==> src/rtl/alu_unit.sv <==
// alu_unit: 8-bit combinational ALU with optional registered status flags.
//
// Ports:
//   Clk       in   rising-edge clock for the flag registers only
//   Reset     in   asynchronous active-high reset of the flags
//   InputA    in   [7:0] operand A (unsigned)
//   InputB    in   [7:0] operand B (unsigned), also the shift amount
//   OP        in   [2:0] operation select
//   LSFT      in   shift direction for OP=111 (1 = left, 0 = right)
//   Branches  in   [1:0] compare sub-op for OP=110
//   Out       out  [7:0] combinational result, independent of Clk/Reset
//   Equal     out  registered InputA==InputB
//   Even      out  registered Out[0]==0
//   Zero      out  registered Out==0
//
// Build option: define ALU_FLAGS_EN to implement the flag registers.
// When it is undefined, the flag ports remain but are tied low.
module alu_unit (
  input  logic       Clk,
  input  logic       Reset,
  input  logic [7:0] InputA,
  input  logic [7:0] InputB,
  input  logic [2:0] OP,
  input  logic       LSFT,
  input  logic [1:0] Branches,
  output logic [7:0] Out,
  output logic       Equal,
  output logic       Even,
  output logic       Zero
);

  typedef enum logic [2:0] {
    OP_ADD   = 3'b000,
    OP_ADDI  = 3'b001,
    OP_AND   = 3'b010,
    OP_XOR   = 3'b011,
    OP_RSV4  = 3'b100,
    OP_RSV5  = 3'b101,
    OP_CMP   = 3'b110,
    OP_SHIFT = 3'b111
  } op_e;

  typedef enum logic [1:0] {
    BR_LT     = 2'b00,
    BR_NE     = 2'b01,
    BR_EQ     = 2'b10,
    BR_ALWAYS = 2'b11
  } br_e;

  // Reserved and unknown opcodes fall through to the zero default.
  always_comb begin
    Out = '0;
    case (OP)
      OP_ADD, OP_ADDI: Out = InputA + InputB;
      OP_AND:          Out = InputA & InputB;
      OP_XOR:          Out = InputA ^ InputB;
      OP_CMP: begin
        case (Branches)
          BR_LT:     Out = {7'b0, (InputA < InputB)};
          BR_NE:     Out = {7'b0, (InputA != InputB)};
          BR_EQ:     Out = {7'b0, (InputA == InputB)};
          BR_ALWAYS: Out = 8'd1;
          default:   Out = '0;
        endcase
      end
      OP_SHIFT: begin
        // Full 8-bit shift amount: anything >= 8 clears the result.
        if (InputB >= 8'd8)
          Out = '0;
        else if (LSFT)
          Out = InputA << InputB[2:0];
        else
          Out = InputA >> InputB[2:0];
      end
      default: Out = '0;
    endcase
  end

`ifdef ALU_FLAGS_EN
  always_ff @(posedge Clk or posedge Reset) begin
    if (Reset) begin
      Equal <= 1'b0;
      Even  <= 1'b0;
      Zero  <= 1'b0;
    end else begin
      Equal <= (InputA == InputB);
      Even  <= ~Out[0];
      Zero  <= (Out == '0);
    end
  end
`else
  assign Equal = 1'b0;
  assign Even  = 1'b0;
  assign Zero  = 1'b0;

  // Clock and reset only feed the flag registers, absent in this build.
  logic unused_clk_rst;
  assign unused_clk_rst = ^{Clk, Reset};
`endif

endmodule

==> config.mk <==
export PLATFORM = ihp-sg13g2
export DESIGN_NAME = alu_unit
export DESIGN_NICKNAME = d
export VERILOG_FILES = /design/src/rtl/alu_unit.sv
export SDC_FILE = /design/constraint.sdc
export NUM_CORES = 1
export LEC_CHECK = 0
export BUFFER_PORTS_ARGS = -buffer_cell sg13g2_buf_2
export CAP_MARGIN = 20
export CORE_UTILIZATION = 25
export DETAILED_ROUTE_END_ITERATION = 7
export GPL_TIMING_DRIVEN = 1
export SETUP_SLACK_MARGIN = 0.15
export SYNTH_ARGS = -nofsm -noshare
export SYNTH_HDL_FRONTEND = slang
export SYNTH_SLANG_ARGS = --single-unit
==> constraint.sdc <==
create_clock -name vclk -period 5.9
set_input_delay 1.77 -clock vclk [all_inputs]
set_output_delay 1.77 -clock vclk [all_outputs]
set_load 0.05 [all_outputs]
==> results of run 1 <==
[routing by layer]
metal	vias up	part of all wire	track usage
Metal1	851	-	-
Metal2	721	0.53	0.119
Metal3	25	0.44	0.0699
Metal4	0	0.021	0
Metal5	-	0	0
[how the worst max path moves through the flow]
| stage | from | to | cells after the start |
|---|---|---|---|
| after global placement | InputB[0] | Out[3] | 11 |
| after CTS | InputB[0] | Out[3] | 11 |
| after floorplan | InputA[0] | Out[7] | 8 |
| after detailed placement | InputB[0] | Out[3] | 11 |
| final | InputB[0] | Out[3] | 11 |
| after global routing | InputB[0] | Out[0] | 12 |
[stage by stage]
stage | cells | power [uW]
6_report | 257 | 81.5
2_1_floorplan | 229 | 61.3
4_1_cts | 257 | 80.8
3_5_place_dp | 257 | 80.4
3_3_place_gp | 257 | 79.1
5_1_grt | 257 | 89.3
[final cells by class]
cell class         instances  share of cell area
inverters                 13              0.0304
multi-input cells        191               0.795
repair buffers            50               0.166
tie cells                  3             0.00868
[cell families (layout without fill, tap and decap cells)]
group	count (synthesis)	after routing	share of synthesized area
xor gates and xnor gates	12	12	0.0747
and+or+nand+nor	96	96	0.364
other	1	3	0.00311
AOI/OAI and AO/OA	75	75	0.328
buffers and inverters	35	63	0.142
muxes	8	8	0.0879
[critical path, delay by kind of cell]
kind	cells	cell delay [ns]
buf+inv	6	0.82
mux	2	0.37
compound gates	2	0.19
simple gates	1	0.09
[power by group through the flow]
stage | clock network (uW) | logic [uW] | registers [uW]
after floorplan | 0 | 61.3 | 0
after global placement | 0 | 79.1 | 0
after detailed placement | 0 | 80.4 | 0
after CTS | 0 | 80.8 | 0
after global routing | 0 | 89.3 | 0
[layout by cell type (no fill, tap or decap), types with 2 or more instances in the layout]
master	instances
a21o_1	8
a21oi_1	28
a221oi_1	7
a22oi_1	4
and2_1	7
buf_1	20
buf_2	30
inv_1	12
mux2_1	5
mux4_1	3
nand2_1	24
nand2b_1	7
nand3_1	9
nand3b_1	5
nand4_1	5
nor2_1	17
nor2b_1	6
nor3_1	6
o21ai_1	26
or2_1	5
or3_1	2
tielo	3
xnor2_1	7
xor2_1	5
==> impl_metrics.py, run 1 <==
metrics = {
    "final_layout": {
        "diodes": 0,
        "post-route-util": 0.277,
        "n_sequential_cell": 0,
        "seq_area_sq_um": 0,
        "finalNetCount": 283,
        "nClkBuffers": 0,
        "fill_cells": 674,
        "multi_input_area_sq_um": 1990,
        "areaGrowthSynthToFinish_pct": 7.63,
        "drive_above_1_share": 0.132,
        "postLayoutCellArea_sq_um": 2510,
    },
    "detailed_routing": {
        "wl_per_cell_um": 23.1,
        "detailedRoute.firstIterationViolations": 108,
        "vias": 1597,
        "firstDrtPassIters": 4,
        "metal4_length_um": 126,
        "drcViolationCount": 0,
        "wl_metal2_um": 3180,
        "wl_metal3_um": 2640,
        "vias_per_cell": 6.21,
        "ant_nets": 0,
        "drt_wl_total_um": 5950,
    },
    "sta": {
        "fin_crit_ns": 5.00,
        "fmax_mhz": 200,
        "max-slew-margin-rel": 0.842,
        "fanout_violations": 0,
        "rsz0062_at_grt": "no",
        "period_share": 0.847,
        "setup_tns_ns": 0,
        "hold_viol_final": 0,
        "slew_viol_final": 0,
        "setup_ws_ns": 0.902,
        "setup_violations": 0,
        "hold_slack_ns": 3.88,
        "worst_pin_slew_ns": 0.395,
    },
    "synthesis": {
        "synth_top_area_cell": "a21oi_1",
        "synth_top_area_share": 0.109,
        "synth_cell_type_count": 32,
        "synthesis.area_sq_um": 2330,
        "syn_avg_cell_area_sq_um": 10.3,
        "synth_most_common_cell": "a21oi_1",
        "syn_inst": 227,
        "synth_common_cells": "a21oi_1, o21ai_1, nand2_1",
        "yosysWarnings": 0,
        "ys_seq_area_frac": 0,
        "netlist_top_cells_area": "a21oi_1, o21ai_1, nand2_1",
    },
    "floorplanning": {
        "core_area_sq_um": 9070,
        "io_pins": 35,
        "rows": 25,
        "initial_utilization": 0.257,
        "die_w_um": 132,
        "nWellTaps": 0,
        "die_h_um": 132,
        "die_area_sq_um": 17300,
    },
    "global_route": {
        "grt_pass1_wl_um": 9570,
        "track_usage": 0.0457,
        "grt_pass1_vias": 1588,
        "antenna_found_initial": 0,
        "grt_max_degree": 9,
        "overflow": 0,
    },
    "place": {
        "gp_congestion": 0.470,
        "placed_cell_area_sq_um": 2510,
        "pre_cts_ws_ns": 0.919,
        "io_buffers": 30,
        "dp_hpwl_um": 4950,
    },
    "power_and_ir_drop": {
        "pwr-share-comb": 0.995,
        "power_leakage_uw": 0.411,
        "power_frac_seq": 0,
        "switchingPower_uw": 50.2,
        "power.group.top": "combinational cells",
        "powerComb_uw": 81.1,
        "p_seq_uw": 0,
        "vdd_ir_drop_max_uv": 138,
        "p_sw_frac": 0.616,
        "power-per-cell-area_nw_per_um2": 32.5,
        "internal-power_uw": 30.9,
    },
    "worst_hold_path": {
        "hp-class": "input pin to output port",
        "holdCritStartpoint": "OP[2]",
        "holdPathStages": 3,
        "hold_end": "Out[4]",
    },
    "critical_path": {
        "slowest_stage": "buf_1",
        "worstPathArrival_ns": 3.23,
        "worst_path_most_repeated_cell": "buf_1",
        "required_ns": 4.13,
        "cp-start-kind": "input pin",
        "critPathMaxFanout": 8,
        "worstPathCellList": "buf_2 > buf_1 > buf_1 > buf_1 > mux2_1 > inv_1 > mux4_1 > o21ai_1 > nand2_1 > o21ai_1 > buf_2",
        "endpoint_kind": "output port",
        "critPathMaxStageDelay_ns": 0.23,
        "path_class": "input pin to output port",
    },
    "run": {
        "drv_cap": 0,
    },
    "clocking": {
        "cts_setup_buffers": 0,
        "post_cts_resized": 0,
        "cts_hold_buf": 0,
    },
    "status": {
        "status": "finished clean",
    },
}
Power figures use the tool's default switching activity.
==> run 2, diff against run 1 <==
==> constraint.sdc (replaced) <==
create_clock -name vclk -period 5.15
set_input_delay 1.545 -clock vclk [all_inputs]
set_output_delay 1.545 -clock vclk [all_outputs]
set_load 0.05 [all_outputs]
==> impl_metrics.py, run 2 (same netlist as run 1, synthesis figures left out) <==
metrics = {
    "detailed_routing": {
        "drcViolationCount": 0,
        "drt_wl_total_um": 5900,
        "detailedRoute.firstIterationViolations": 148,
        "ant_nets": 0,
        "vias": 1601,
        "firstDrtPassIters": 4,
        "vias_per_cell": 6.23,
        "wl_per_cell_um": 22.9,
    },
    "sta": {
        "fin_crit_ns": 4.55,
        "rsz0062_at_grt": "no",
        "setup_violations": 0,
        "slew_viol_final": 0,
        "period_share": 0.884,
        "setup_tns_ns": 0,
        "hold_viol_final": 0,
        "max-slew-margin-rel": 0.850,
        "fanout_violations": 0,
        "fmax_mhz": 220,
        "worst_pin_slew_ns": 0.377,
    },
    "floorplanning": {
        "die_h_um": 132,
        "core_area_sq_um": 9070,
        "initial_utilization": 0.257,
        "rows": 25,
        "nWellTaps": 0,
        "die_area_sq_um": 17300,
        "die_w_um": 132,
        "io_pins": 35,
    },
    "power_and_ir_drop": {
        "powerComb_uw": 93.1,
        "vdd_ir_drop_max_uv": 157,
        "power_frac_seq": 0,
        "power_leakage_uw": 0.411,
        "power.group.top": "combinational cells",
        "switchingPower_uw": 57.6,
        "p_seq_uw": 0,
        "power-per-cell-area_nw_per_um2": 37.2,
        "internal-power_uw": 35.4,
        "pwr-share-comb": 0.996,
        "p_sw_frac": 0.617,
    },
    "run": {
        "drv_cap": 0,
    },
    "critical_path": {
        "crit_buf_inv": 6,
        "slowest_stage": "buf_1",
        "path_class": "input pin to output port",
        "path_delay_family": "buffers and inverters",
        "worstPathCellList": "buf_2 > buf_1 > buf_1 > buf_1 > mux2_1 > inv_1 > mux4_1 > o21ai_1 > nand2_1 > o21ai_1 > buf_2",
        "worstPathArrival_ns": 3.01,
        "cp-start-kind": "input pin",
        "critPathMaxFanout": 8,
        "required_ns": 3.61,
        "critPathMaxStageDelay_ns": 0.23,
        "worst_path_most_repeated_cell": "buf_1",
        "endpoint_kind": "output port",
    },
    "final_layout": {
        "multi_input_area_sq_um": 1990,
        "stdcell_count": 257,
        "drive_above_1_share": 0.132,
        "diodes": 0,
        "mostFrequentLayoutCells": "buf_2, a21oi_1, o21ai_1, nand2_1, buf_1",
        "layout_commonest_cell": "buf_2",
        "postLayoutCellArea_sq_um": 2510,
        "n_sequential_cell": 0,
        "areaGrowthSynthToFinish_pct": 7.63,
        "nClkBuffers": 0,
        "finalNetCount": 283,
        "seq_area_sq_um": 0,
        "fill_cells": 673,
    },
    "global_route": {
        "overflow": 0,
        "grt_max_degree": 9,
        "grt_pass1_vias": 1495,
        "track_usage": 0.0443,
        "antenna_found_initial": 0,
        "grt_pass1_wl_um": 9350,
    },
    "place": {
        "io_buffers": 30,
        "dp_hpwl_um": 4900,
        "placed_cell_area_sq_um": 2510,
        "place_inst": 257,
        "gp_congestion": 0.470,
    },
    "status": {
        "status": "finished clean",
    },
    "clocking": {
        "post_cts_resized": 0,
        "cts_setup_buffers": 0,
        "cts_hold_buf": 0,
    },
    "worst_hold_path": {
        "hp-class": "input pin to output port",
    },
}
-- run 2: cell counts in the layout (fill, tap and decap cells not counted) --
No cell type changed its count.
-- run 2: power groups by stage --
stage                     sequential [uW]  clock, uW  combinational, uW
after detailed placement                0          0               92.0
after CTS                               0          0               92.4
after global routing                    0          0                102
after global placement                  0          0               90.7
after floorplan                         0          0               70.3
-- run 2: path summary, 6_finish.rpt --
check | start | endpoint | slack [ns] | cells past startpoint
max | InputB[0] | Out[3] | 0.60 | 11
min | OP[2] | Out[4] | 3.43 | 3
-- run 2: area by class of cell --
class	count	share of cell area
Inverter	13	0.0304
Timing Repair Buffer	50	0.166
Multi-Input combinational cell	191	0.795
Tie cell	3	0.00868
-- run 2: through the flow --
step | hold WS (ns) | total power (uW) | utilization | setup WS [ns]
2_1_floorplan | 3.33 | 70.3 | - | 0.923
3_3_place_gp | 3.43 | 90.7 | 0.277 | 0.626
3_5_place_dp | 3.43 | 92.0 | 0.277 | 0.630
4_1_cts | 3.43 | 92.4 | 0.277 | 0.614
5_1_grt | 3.45 | 102 | 0.277 | 0.446
6_report | 3.43 | 93.4 | 0.277 | 0.600
-- run 2: tightest hold or removal path, cell delays in order --
cell and delay (ns):
buf_2 0.11, o21ai_1 0.09, buf_2 0.14
-- run 2: layer usage --
layer / track usage / share of wire / vias up / wire [um]
Metal5: 0 / 0 / - / 0
Metal4: 0 / 0.0071 / 0 / 42
Metal3: 0.0646 / 0.44 / 13 / 2600
Metal2: 0.120 / 0.55 / 733 / 3250
Metal1: - / - / 855 / -
==> run 3, diff against run 2 <==
==> constraint.sdc (replaced) <==
create_clock -name vclk -period 5.15
set_input_delay 0.515 -clock vclk [all_inputs]
set_output_delay 0.515 -clock vclk [all_outputs]
set_load 0.05 [all_outputs]
==> impl_metrics.py, run 3 (same netlist as run 1, synthesis figures left out) <==
metrics = {
    "floorplanning": {
        "io_pins": 35,
        "core_area_sq_um": 9070,
        "initial_utilization": 0.257,
        "nWellTaps": 0,
        "die_h_um": 132,
        "rows": 25,
        "die_w_um": 132,
        "die_area_sq_um": 17300,
    },
    "critical_path": {
        "worstPathCellList": "buf_2 > buf_1 > buf_1 > buf_1 > mux4_1 > a221oi_1 > a21oi_1 > a21oi_1 > nand3_1 > buf_2",
        "cp-start-kind": "input pin",
        "path_class": "input pin to output port",
        "required_ns": 4.64,
        "critPathMaxStageDelay_ns": 0.29,
        "slowest_stage": "mux4_1",
        "critPathMaxFanout": 8,
        "worstPathArrival_ns": 1.97,
        "worst_path_most_repeated_cell": "buf_1",
        "endpoint_kind": "output port",
    },
    "sta": {
        "slew_viol_final": 0,
        "setup_violations": 0,
        "setup_tns_ns": 0,
        "hold_viol_final": 0,
        "fin_crit_ns": 2.49,
        "rsz0062_at_grt": "no",
        "max-slew-margin-rel": 0.855,
        "fmax_mhz": 402,
        "worst_pin_slew_ns": 0.362,
        "fanout_violations": 0,
        "period_share": 0.483,
    },
    "worst_hold_path": {
        "hp-class": "input pin to output port",
    },
    "clocking": {
        "cts_setup_buffers": 0,
        "cts_hold_buf": 0,
        "post_cts_resized": 0,
    },
    "place": {
        "placed_cell_area_sq_um": 2510,
        "io_buffers": 30,
        "gp_congestion": 0.470,
        "dp_hpwl_um": 4940,
        "place_inst": 257,
    },
    "final_layout": {
        "nClkBuffers": 0,
        "diodes": 0,
        "layout_commonest_cell": "buf_2",
        "post-route-util": 0.277,
        "n_sequential_cell": 0,
        "areaGrowthSynthToFinish_pct": 7.63,
        "seq_area_sq_um": 0,
        "drive_above_1_share": 0.132,
        "mostFrequentLayoutCells": "buf_2, a21oi_1, o21ai_1, nand2_1, buf_1",
        "finalNetCount": 283,
        "postLayoutCellArea_sq_um": 2510,
        "stdcell_count": 257,
    },
    "global_route": {
        "overflow": 0,
        "track_usage": 0.0443,
        "grt_max_degree": 9,
        "grt_pass1_vias": 1522,
        "antenna_found_initial": 0,
        "grt_pass1_wl_um": 9320,
    },
    "detailed_routing": {
        "wl_per_cell_um": 22.9,
        "drt_wl_total_um": 5900,
        "firstDrtPassIters": 4,
        "detailedRoute.firstIterationViolations": 134,
        "vias_per_cell": 6.35,
        "vias": 1633,
        "ant_nets": 0,
        "drcViolationCount": 0,
    },
    "power_and_ir_drop": {
        "pwr-share-comb": 0.996,
        "powerComb_uw": 93.1,
        "power_uw": 93.5,
        "power_frac_seq": 0,
        "p_sw_frac": 0.617,
        "power_leakage_uw": 0.413,
        "power.group.top": "combinational cells",
        "p_seq_uw": 0,
        "internal-power_uw": 35.4,
        "switchingPower_uw": 57.7,
        "power-per-cell-area_nw_per_um2": 37.2,
        "vdd_ir_drop_max_uv": 221,
    },
    "run": {
        "drv_cap": 0,
    },
    "status": {
        "status": "finished clean",
    },
}
run 3: cell counts in the layout (fill, tap and decap cells not counted):
No cell type changed its count.
run 3: final cells by class:
type / instances / area, sq um
fill: 664 / 6560
timing repair buffer: 50 / 417
multi-input combinational: 191 / 1990
tie: 3 / 21.8
inverter: 13 / 76.2
run 3: final timing paths:
path	from	to	slack, ns	cells past startpoint
setup / recovery	InputB[0]	Out[6]	2.66	10
hold / removal	OP[2]	Out[4]	1.37	3
run 3: layer usage:
metal / up-vias / routed length (um) / track usage
Metal2: 719 / 3180 / 0.117
Metal5: - / 0 / 0
Metal3: 59 / 2520 / 0.0669
Metal1: 855 / - / -
Metal4: 0 / 189 / 0
run 3: metrics by stage:
step	setup WS, ns	hold WS [ns]
6_report	2.66	1.37
5_1_grt	2.55	1.38
3_5_place_dp	2.70	1.37
3_3_place_gp	2.69	1.37
2_1_floorplan	2.98	1.27
4_1_cts	2.69	1.37
run 3: power groups by stage:
stage               clock network, uW  registers (uW)  logic (uW)
global route                        0               0         102
detailed placement                  0               0        92.1
floorplan                           0               0        70.3
global placement                    0               0        90.6
CTS                                 0               0        92.4
run 3: critical path: cells and delay by family:
kind | cells | cell delay (ns)
compound gates | 3 | 0.36
buf+inv | 5 | 0.75
mux | 1 | 0.29
simple gates | 1 | 0.08
